`src/rtl/sp_pkg.sv`:
```
// Shared RTS/RTR helpers for the sp_* blocks: transfer-state encoding and
// the lane-count width helper used by the packer's OUT_LANES port.
package sp_pkg;

   localparam logic XFER_EMPTY = 1'b0;
   localparam logic XFER_FULL  = 1'b1;

   // One extra bit so a count of RATIO lanes is representable.
   function automatic int lane_cnt_w(input int log2_ratio);
      return log2_ratio + 1;
   endfunction

endpackage

```
`src/rtl/sp_word_packer.sv`:
```
// Packs 2**LOG2_RATIO narrow RTS/RTR words into one registered wide word.
// Optional macro SP_PACKER_FLUSH_EN adds IN_LAST (short groups) and OUT_LANES.
module sp_word_packer
   import sp_pkg::*;
#(
   parameter int WORDLENGTH = 8,
   parameter int LOG2_RATIO = 2
)
(
   input  logic                             clk,
   input  logic                             reset,
   input  logic                             IN_RTS,
   output logic                             IN_RTR,
   input  logic [WORDLENGTH-1:0]            IN_DAT,
   output logic                             OUT_RTS,
   input  logic                             OUT_RTR,
`ifdef SP_PACKER_FLUSH_EN
   input  logic                             IN_LAST,
   output logic [lane_cnt_w(LOG2_RATIO)-1:0] OUT_LANES,
`endif
   output logic [WORDLENGTH*(2**LOG2_RATIO)-1:0] OUT_DAT
);

   localparam int RATIO = 2 ** LOG2_RATIO;
   localparam int OUT_W = WORDLENGTH * RATIO;
   localparam logic [LOG2_RATIO-1:0] LAST_LANE = LOG2_RATIO'(RATIO - 1);

   logic [WORDLENGTH-1:0] lane_p0 [RATIO-1];
   logic [LOG2_RATIO-1:0] lane_cnt;
   logic [OUT_W-1:0]      packed_p0;
   logic [OUT_W-1:0]      out_dat_p1;
   logic                  vld_p1;
   logic                  complete;
   logic                  in_xfc;
   logic                  out_xfc;

`ifdef SP_PACKER_FLUSH_EN
   logic [lane_cnt_w(LOG2_RATIO)-1:0] lanes_p1;
   assign complete  = (lane_cnt == LAST_LANE) || IN_LAST;
   assign OUT_LANES = lanes_p1;
`else
   assign complete  = (lane_cnt == LAST_LANE);
`endif

   assign OUT_RTS = (vld_p1 == XFER_FULL);
   assign OUT_DAT = out_dat_p1;
   // OUT_RTR reaches IN_RTR combinationally so a full boundary costs no bubble.
   assign IN_RTR  = reset & ~(complete & OUT_RTS & ~OUT_RTR);
   assign in_xfc  = IN_RTS & IN_RTR;
   assign out_xfc = OUT_RTS & OUT_RTR;

   // Stage p0: lane accumulation and wide-word assembly
   always_ff @(posedge clk) begin
      for (int k = 0; k < RATIO - 1; k++)
         if (in_xfc && !complete && lane_cnt == LOG2_RATIO'(k))
            lane_p0[k] <= IN_DAT;
   end

   // Lanes above the current word stay zero, which is what a short group needs.
   always_comb begin
      packed_p0 = '0;
      for (int k = 0; k < RATIO - 1; k++)
         if (LOG2_RATIO'(k) < lane_cnt)
            packed_p0[k*WORDLENGTH +: WORDLENGTH] = lane_p0[k];
      for (int k = 0; k < RATIO; k++)
         if (LOG2_RATIO'(k) == lane_cnt)
            packed_p0[k*WORDLENGTH +: WORDLENGTH] = IN_DAT;
   end

   // Stage p1: registered output word and EMPTY/FULL state
   always_ff @(posedge clk or negedge reset) begin
      if (!reset) begin
         lane_cnt   <= '0;
         vld_p1     <= XFER_EMPTY;
         out_dat_p1 <= '0;
`ifdef SP_PACKER_FLUSH_EN
         lanes_p1   <= '0;
`endif
      end else begin
         if (in_xfc) begin
            if (complete) begin
               lane_cnt   <= '0;
               out_dat_p1 <= packed_p0;
`ifdef SP_PACKER_FLUSH_EN
               lanes_p1   <= {1'b0, lane_cnt} + 1'b1;
`endif
            end else begin
               lane_cnt <= lane_cnt + 1'b1;
            end
         end
         case (vld_p1)
            XFER_EMPTY: if (in_xfc && complete) vld_p1 <= XFER_FULL;
            default:    if (out_xfc && !(in_xfc && complete)) vld_p1 <= XFER_EMPTY;
         endcase
      end
   end

endmodule

```
`config.mk`:
```
export PLATFORM = asap7
export DESIGN_NAME = sp_word_packer
export DESIGN_NICKNAME = d
export VERILOG_FILES = /design/src/rtl/sp_pkg.sv /design/src/rtl/sp_word_packer.sv
export SDC_FILE = /design/constraint.sdc
export NUM_CORES = 1
export LEC_CHECK = 0
export BUFFER_PORTS_ARGS = -buffer_cell BUFx2_ASAP7_75t_R
export CORE_ASPECT_RATIO = 0.5
export CORE_MARGIN = 1
export CORE_UTILIZATION = 61
export CORNER = WC
export DETAILED_ROUTE_END_ITERATION = 8
export PLACE_DENSITY = 0.86
export SKIP_LAST_GASP = 1
export SLEW_MARGIN = 0
export SYNTH_ARGS = -nofsm -noshare
export SYNTH_HDL_FRONTEND = slang
export SYNTH_SLANG_ARGS = --single-unit
```
`constraint.sdc`:
```
# times in ps, capacitances in fF
create_clock -name clk -period 500 [get_ports clk]
set_clock_uncertainty 10 [all_clocks]
set_input_delay 25 -clock clk [delete_from_list [all_inputs] [get_ports clk]]
set_output_delay 25 -clock clk [all_outputs]
set_load 2 [all_outputs]
```
==> results_dict.tcl, run 1 <==
set metrics [dict create \
    insertedDiodeCount 0 \
    die_w_um 13.0 \
    ctsResizeCount 0 \
    synth_adder_area_share_pct 0 \
    core_area_um2 59.2 \
    num-fill-cells 274 \
    clock_path_buffers 2 \
    area_growth_pct 21.9 \
    cts_setup_buffers 0 \
    outcome "finished, final reports clean" \
    crit_type "reg2reg" \
    crit_family "flip-flops" \
    p_leak_uw 0.421 \
    max_freq_mhz 2400 \
    h-tree-depth 3 \
    vias_per_cell 6.92 \
    cts_buffers 9 \
    synth_xor_area_share_pct 0.432 \
    grt_pass1_vias 2472 \
    cp_data_arrival_time_ps 466 \
    antenna_left 0 \
    ys_warn_count 1 \
    synth.distinct_cells 24 \
    hpwl_um 478 \
    hold_viol 0 \
    dieArea_um2 97.9 \
    cpPeakStageDelay_ps 136 \
    syn_inst 243 \
    synth_area_leaders "DFFASRHQNx1, DFFHQNx1, AOI21x1" \
    fin_nets 356 \
    post-route-period-util_pct 83.4 \
    grt_max_degree 35 \
    maxCapViolCount 0 \
    grt-ovfl-total 0 \
    worstPathMaxFanout 32 \
    setup_viol 0 \
    worst_pin_slew_ps 230 \
    vias 2692 \
    synth_top_area_cell "DFFASRHQNx1" \
    portBuffers 45 \
    synth_comb_area_leader "compound AO/OA/AOI/OAI gates" \
    initial_core_util_pct 62.7 \
    final_layout_size_suffix_gt1_share_pct 28.9 \
    yosysSeqAreaShare_pct 54.6 \
    cp.required_ps 548 \
    hold_path.class "in2reg" \
    p_per_area_nw_per_um2 10900 \
    yosys.area_share.simple_pct 14.9 \
    critPathSlowestCell "DFFASRHQNx1" \
    worstSkewPairLatency_ps 88 \
    slew_headroom_pct 28.0 \
    grt_pass1_wl_um 1170 \
    yosys-top-cells-count "AOI21x1, INVx1, DFFASRHQNx1" \
    drtPass1Iterations 3 \
    wl_m3_um 323 \
    cp-start-kind "flip-flop" \
    gp_congestion 0.521 \
    num_rows 20 \
    drc_errors 0 \
    rsz0062_at_grt "no" \
    route.m4.wl_um 127 \
    postLayoutCoreUtil_pct 76.4 \
    p_total_uw 495 \
    synth-compound-area-share_pct 20.5 \
    drtIter0Drc 62 \
    grt_use_total_pct 9.54 \
    wl_per_cell_um 1.86 \
    wl_m2_um 242 \
    cts_tree "done" \
    root_buffer "BUFx4" \
    routed_wl_um 725 \
    clk_pin_slew_ps 28 \
    vdd_ir_drop_max_v 0.00693 \
    die_h_um 7.52 \
    path_cells "NOR2x2, BUFx2, AND4x1, AO21x1" \
    ys_async_sr_fraction_pct 59.3 \
    synth_top_cell_area_share_pct 35.7 \
    yosysMostFrequentCell "AOI21x1" \
    synth.cell_area_um2 37.1 \
    synth_ff_type "DFFASRHQNx1" \
    ys_ff_latch 59 \
    ios 46 \
    hold_buffers 20 \
    critPathCaptureType "flip-flop" \
    fin_crit_ps 417 \
    avgSynthCellArea_um2 0.153 \
    final.setup.tns_ps 0 \
    numClockSinks 59 \
    crit_buf_inv 1 \
    drv_slew 0 \
]
-- flip-flops by register name, indices dropped and copies added, names as in the netlist --
name,flops
lane_p0,24
lane_cnt,2
OUT_DAT,32
OUT_RTS,1
-- kinds of logic after synthesis --
family,Yosys count
buf+inv,56
simple gates,53
other cells,1
xor+xnor,1
flops,59
compound gates,73
-- final timing paths --
check                                  from     endpoint  slack, ps  cells past startpoint
worst min-delay path                 IN_RTS  lane_cnt[0]          3                      3
max in group asynchronous             reset  OUT_DAT[21]        343                      5
worst max register to register  lane_cnt[0]  OUT_DAT[24]         83                      4
worst max-delay path            lane_cnt[0]  OUT_DAT[24]         83                      4
worst min register to register  OUT_DAT[22]  OUT_DAT[22]         74                      1
min in group asynchronous             reset  lane_cnt[0]         21                      5
-- per-stage QoR --
stage	hold slack [ps]	instance area, um2	setup slack [ps]	cells
CTS	0.514	45.2	92.0	388
floorplan	-13.2	38.6	170	277
detailed placement	13.5	41.8	95.8	352
global route	0.962	45.2	73.0	389
global placement	12.9	41.8	104	352
finish	3.26	45.2	82.8	389
-- area by class of cell --
cell class              count  area (um2)  area share, %
tie cells                  35        1.53           3.38
well taps                  40        1.17           2.58
multi-input cells         127        13.3           29.4
clock buffers              16        1.90           4.19
flip-flops and latches     59        20.3           44.8
inverters                  38        1.68           3.71
repair buffers             74        5.41           12.0
-- routing by layer --
metal	GRT usage (%)	part of all wire [%]
M2	22.2	33
M3	17.0	45
M4	5.45	18
M5	3.04	4.4
M6	0	0
M7	0	0
-- power breakdown --
group	switching, uW	internal, uW
logic	87.5	79.9
clock network	36.6	53.2
registers	39.1	198
-- worst register-to-register path: stages, from the launching register on --
cell and delay [ps]:
DFFASRHQNx1 136, NOR2x2 39, BUFx2 102, AND4x1 75, AO21x1 27
-- layout by cell type, fill, tap and decap left out, types with 2 or more instances in the layout --
cell	count
BUFx10	2
AOI21x1	41
DFFHQNx1	24
AO21x1	30
AND2x4	2
BUFx2	76
BUFx4	9
AND4x1	34
DFFASRHQNx1	35
BUFx8	2
AND3x1	2
AND2x2	2
NAND2x1	2
NOR2x1	7
TIEHIx1	35
INVx1	37
(Power assumes the default switching activity.)
==> inputs of run 2 (changes only) <==
CORE_UTILIZATION = 57   (was 61)
PLACE_DENSITY = 0.81   (was 0.86)
clock period = 400 ps   (was 500 ps; I/O delays follow)
==> results_dict.tcl, run 2 (synthesis gave the netlist of run 1 again) <==
set metrics [dict create \
    cts_buffers 9 \
    multi_input_area_um2 13.3 \
    m3_usage_pct 16.7 \
    vias 2662 \
    setup_viol 0 \
    whs_endpoint "OUT_DAT[24]" \
    drtIter0Drc 44 \
    slew_headroom_pct 62.4 \
    insertedDiodeCount 0 \
    die_h_um 7.71 \
    hold_start "IN_DAT[0]" \
    cp.required_ps 370 \
    postLayoutCoreUtil_pct 76.1 \
    cp_data_arrival_time_ps 358 \
    final_layout_size_suffix_gt1_share_pct 31.5 \
    r2r-end "OUT_DAT[6]" \
    maxCapViolCount 0 \
    worstPathMaxFanout 5 \
    hold_viol 0 \
    drv_slew 0 \
    routed_wl_um 701 \
    timing.reg2reg.setup_slack_ps 20 \
    num_rows 20 \
    antenna_left 0 \
    fin_nets 370 \
    hold_depth 4 \
    clk_pin_slew_ps 30 \
    worst_pin_slew_ps 120 \
    drtPass1Iterations 2 \
    fin_crit_ps 388 \
    ios 46 \
    worstSkewPairLatency_ps 88 \
    numClockSinks 59 \
    critPathCaptureType "output port" \
    portBuffers 45 \
    clock_path_buffers 2 \
    cts_tree "done" \
    regArea_um2 20.3 \
    layout_commonest_cell "BUFx2" \
    grt_use_total_pct 8.94 \
    grt_pass1_wl_um 1150 \
    grt_pass1_vias 2385 \
    root_buffer "BUFx4" \
    grt-ovfl-total 0 \
    grt_max_degree 24 \
    die_w_um 13.4 \
    area_growth_pct 25.5 \
    busiest_layer "M2" \
    cp-start-kind "flip-flop" \
    vdd_ir_drop_max_v 0.00501 \
    final.setup.tns_ps 0 \
    h-tree-depth 3 \
    wl_per_cell_um 1.74 \
    num-fill-cells 312 \
    largest_register_ffs 32 \
    max_freq_mhz 2580 \
    gp_congestion 0.517 \
    drc_errors 0 \
    grtUsagem4_pct 4.12 \
    post-route-period-util_pct 97.1 \
    rr_worst_depth 5 \
    p_per_area_nw_per_um2 13600 \
    crit_type "reg2out" \
    hpwl_um 492 \
    outcome "finished, final reports clean" \
    core_area_um2 61.2 \
    r2r-start "lane_cnt[0]" \
    rsz0062_at_grt "no" \
    m2_usage_pct 20.3 \
    hold_path.class "in2reg" \
    p_leak_uw 0.450 \
    layout_common_cells "BUFx2, AOI21x1, INVx1" \
    initial_core_util_pct 60.6 \
    vias_per_cell 6.62 \
    dieArea_um2 103 \
]
[run 2: cell count changes in the layout (fill, tap and decap cells not counted), sizes merged]
cell / change
INV: +2
BUF: +11
[run 2: worst max-delay path by stage]
stage	to	startpoint	slack (ps)
after global routing	IN_RTR	lane_cnt[0]	2
after CTS	IN_RTR	lane_cnt[1]	6
after global placement	OUT_DAT[29]	OUT_RTS	51
after detailed placement	OUT_DAT[29]	OUT_RTS	46
final	IN_RTR	lane_cnt[0]	12
after floorplan	lane_p0[2][0]	lane_cnt[1]	70
[run 2: repair_timing]
item,in CTS,in global routing
pin swaps,0,0
hold buffers,28,0
setup endpoints to repair,1,1
hold endpoints to repair,69,0
setup buffers,2,0
gates resized for setup,1,1
[run 2: per-stage QoR]
step                      std cells  total power [uW]  hold WS (ps)  worst slack [ps]  area, um2
final                           402               632          10.4              11.7       46.6
after global routing            402               651          9.64              2.15       46.6
after floorplan                 277               451         -18.2              69.8       38.6
after CTS                       403               635          2.77              5.89       46.7
after global placement          358               508          52.2              51.4       42.5
after detailed placement        358               512          53.3              45.7       42.5
[run 2: metal layers]
| metal | routed length [um] | vias up |
|---|---|---|
| M7 | 0 | - |
| M6 | 0 | 0 |
| M5 | 28 | 0 |
| M4 | 92 | 37 |
| M3 | 322 | 207 |
| M2 | 258 | 1404 |
| M1 | - | 1014 |
[run 2: critical path: stages, from the launching register on]
cell         delay, ps
DFFASRHQNx1         97
BUFx3               43
OR4x1               63
AND2x2              34
BUFx2               33
[run 2: report_power, final]
part           switching [uW]  leakage [uW]  internal, uW  total, uW
clock                    48.9        0.0370          71.4        120
combinational             113         0.249           105        218
sequential               45.6         0.164           248        294
total                     207         0.450           424        632
[run 2: cell type report]
class / instances / area share, %
Clock buffer: 13 / 3.94
Clock inverter: 2 / 0.375
Inverter: 38 / 3.60
Multi-Input combinational cell: 127 / 28.5
Sequential cell: 59 / 43.5
Tap cell: 40 / 2.50
Tie cell: 35 / 3.29
Timing Repair Buffer: 88 / 14.3
==> inputs of run 3 (changes only) <==
clock period = 410 ps   (was 400 ps; I/O delays follow)
==> results_dict.tcl, run 3 (synthesis gave the netlist of run 1 again) <==
set metrics [dict create \
    outcome "finished, final reports clean" \
    num-fill-cells 290 \
    drtIter0Drc 67 \
    numClockSinks 59 \
    final_layout_size_suffix_gt1_share_pct 30.9 \
    clock_path_buffers 2 \
    h-tree-depth 3 \
    cp.required_ps 380 \
    post-route-period-util_pct 96.7 \
    area_growth_pct 25.3 \
    clk_pin_slew_ps 34 \
    portBuffers 45 \
    worst_pin_slew_ps 154 \
    crit_buf_inv 2 \
    final_area_um2 46.5 \
    grt_pass1_wl_um 1200 \
    initial_core_util_pct 60.6 \
    drv_slew 0 \
    grt_pass1_vias 2412 \
    layout_commonest_cell "BUFx2" \
    cts_buffers 9 \
    p_per_area_nw_per_um2 13500 \
    vias 2633 \
    crit_type "reg2out" \
    crit_family "simple AND/OR/NAND/NOR gates" \
    die_h_um 7.71 \
    crit_top_cell "BUFx2" \
    regArea_um2 20.3 \
    hpwl_um 486 \
    fin_crit_ps 397 \
    vias_per_cell 6.60 \
    final.setup.tns_ps 0 \
    routed_wl_um 728 \
    multi_input_area_um2 13.3 \
    layout_common_cells "BUFx2, AOI21x1, INVx1" \
    antenna_left 0 \
    hold_path.class "in2reg" \
    worstSkewPairLatency_ps 90 \
    dpl_cell_area_um2 42.2 \
    grt_use_total_pct 9.37 \
    insertedDiodeCount 0 \
    cts_tree "done" \
    gp_congestion 0.532 \
    p_leak_uw 0.449 \
    hold_viol 0 \
    maxCapViolCount 0 \
    worstPathMaxFanout 5 \
    dieArea_um2 103 \
    ios 46 \
    largest_register_ffs 32 \
    root_buffer "BUFx4" \
    grt_max_degree 41 \
    critPathSlowestCell "DFFASRHQNx1" \
    path_cells "BUFx2, OR4x1, AND2x2, BUFx2" \
    hold_ws_ps 14.9 \
    drc_errors 0 \
    rsz0062_at_grt "no" \
    setup_viol 0 \
    cp-start-kind "flip-flop" \
    grt-ovfl-total 0 \
    fin_nets 366 \
    core_area_um2 61.2 \
    vdd_ir_drop_max_v 0.00543 \
    ctsResizeCount 0 \
    wl_per_cell_um 1.82 \
    die_w_um 13.4 \
    max_freq_mhz 2520 \
    num_rows 20 \
    critPathCaptureType "output port" \
    cpPeakStageDelay_ps 96 \
    drtPass1Iterations 4 \
    slew_headroom_pct 51.8 \
    cp_data_arrival_time_ps 366 \
]
run 3: through the flow:
step                util [%]  setup slack (ps)  std cells  total power [uW]
detailed placement      68.9              44.2        355               498
floorplan                  -              79.8        277               440
finish                  76.0              13.5        399               630
CTS                     75.8              15.0        398               630
global route            76.0              5.10        399               651
global placement        68.9              53.4        355               493
run 3: repair_timing:
| item | 4_1_cts | 5_1_grt |
|---|---|---|
| endpoints found under the hold margin | 69 | 2 |
| setup buffers | 1 | 0 |
| hold buffers | 26 | 1 |
| setup endpoints to repair | 1 | 0 |
run 3: metal layers:
layer	GRT usage, %	wire length, um	vias up
M3	17.5	343	211
M6	0	0	0
M7	0	0	-
M4	3.70	108	36
M5	3.40	27	0
M1	-	-	1007
M2	21.7	248	1379
run 3: final cells by class:
type	count	share of cell area, %
clock inverters	5	1.00
flip-flops and latches	59	43.6
tie cells	35	3.29
multi-input cells	127	28.6
clock buffers	11	3.86
inverters	38	3.61
repair buffers	84	13.6
well taps	40	2.51
run 3: worst register-to-register path, delay by kind of cell, from the launching register on:
kind	cells	stage delay, ps
buffers and inverters	1	78
DFF	1	130
AOI/OAI and AO/OA	1	26
and+or+nand+nor	2	105
run 3: final timing paths:
kind | startpoint | endpoint | slack (ps) | depth (start not counted)
max | lane_cnt[1] | IN_RTR | 13 | 4
min | IN_DAT[3] | lane_p0[2][3] | 15 | 4
max reg2reg | lane_cnt[0] | OUT_DAT[26] | 32 | 4
min reg2reg | OUT_DAT[10] | OUT_DAT[10] | 73 | 1
max in group asynchronous | reset | OUT_DAT[13] | 323 | 5
min in group asynchronous | reset | OUT_DAT[4] | 19 | 5
run 3: power by group:
group	switching [uW]	internal [uW]
Sequential	45.4	241
Combinational	111	101
Clock	55.7	74.6
Total	212	417
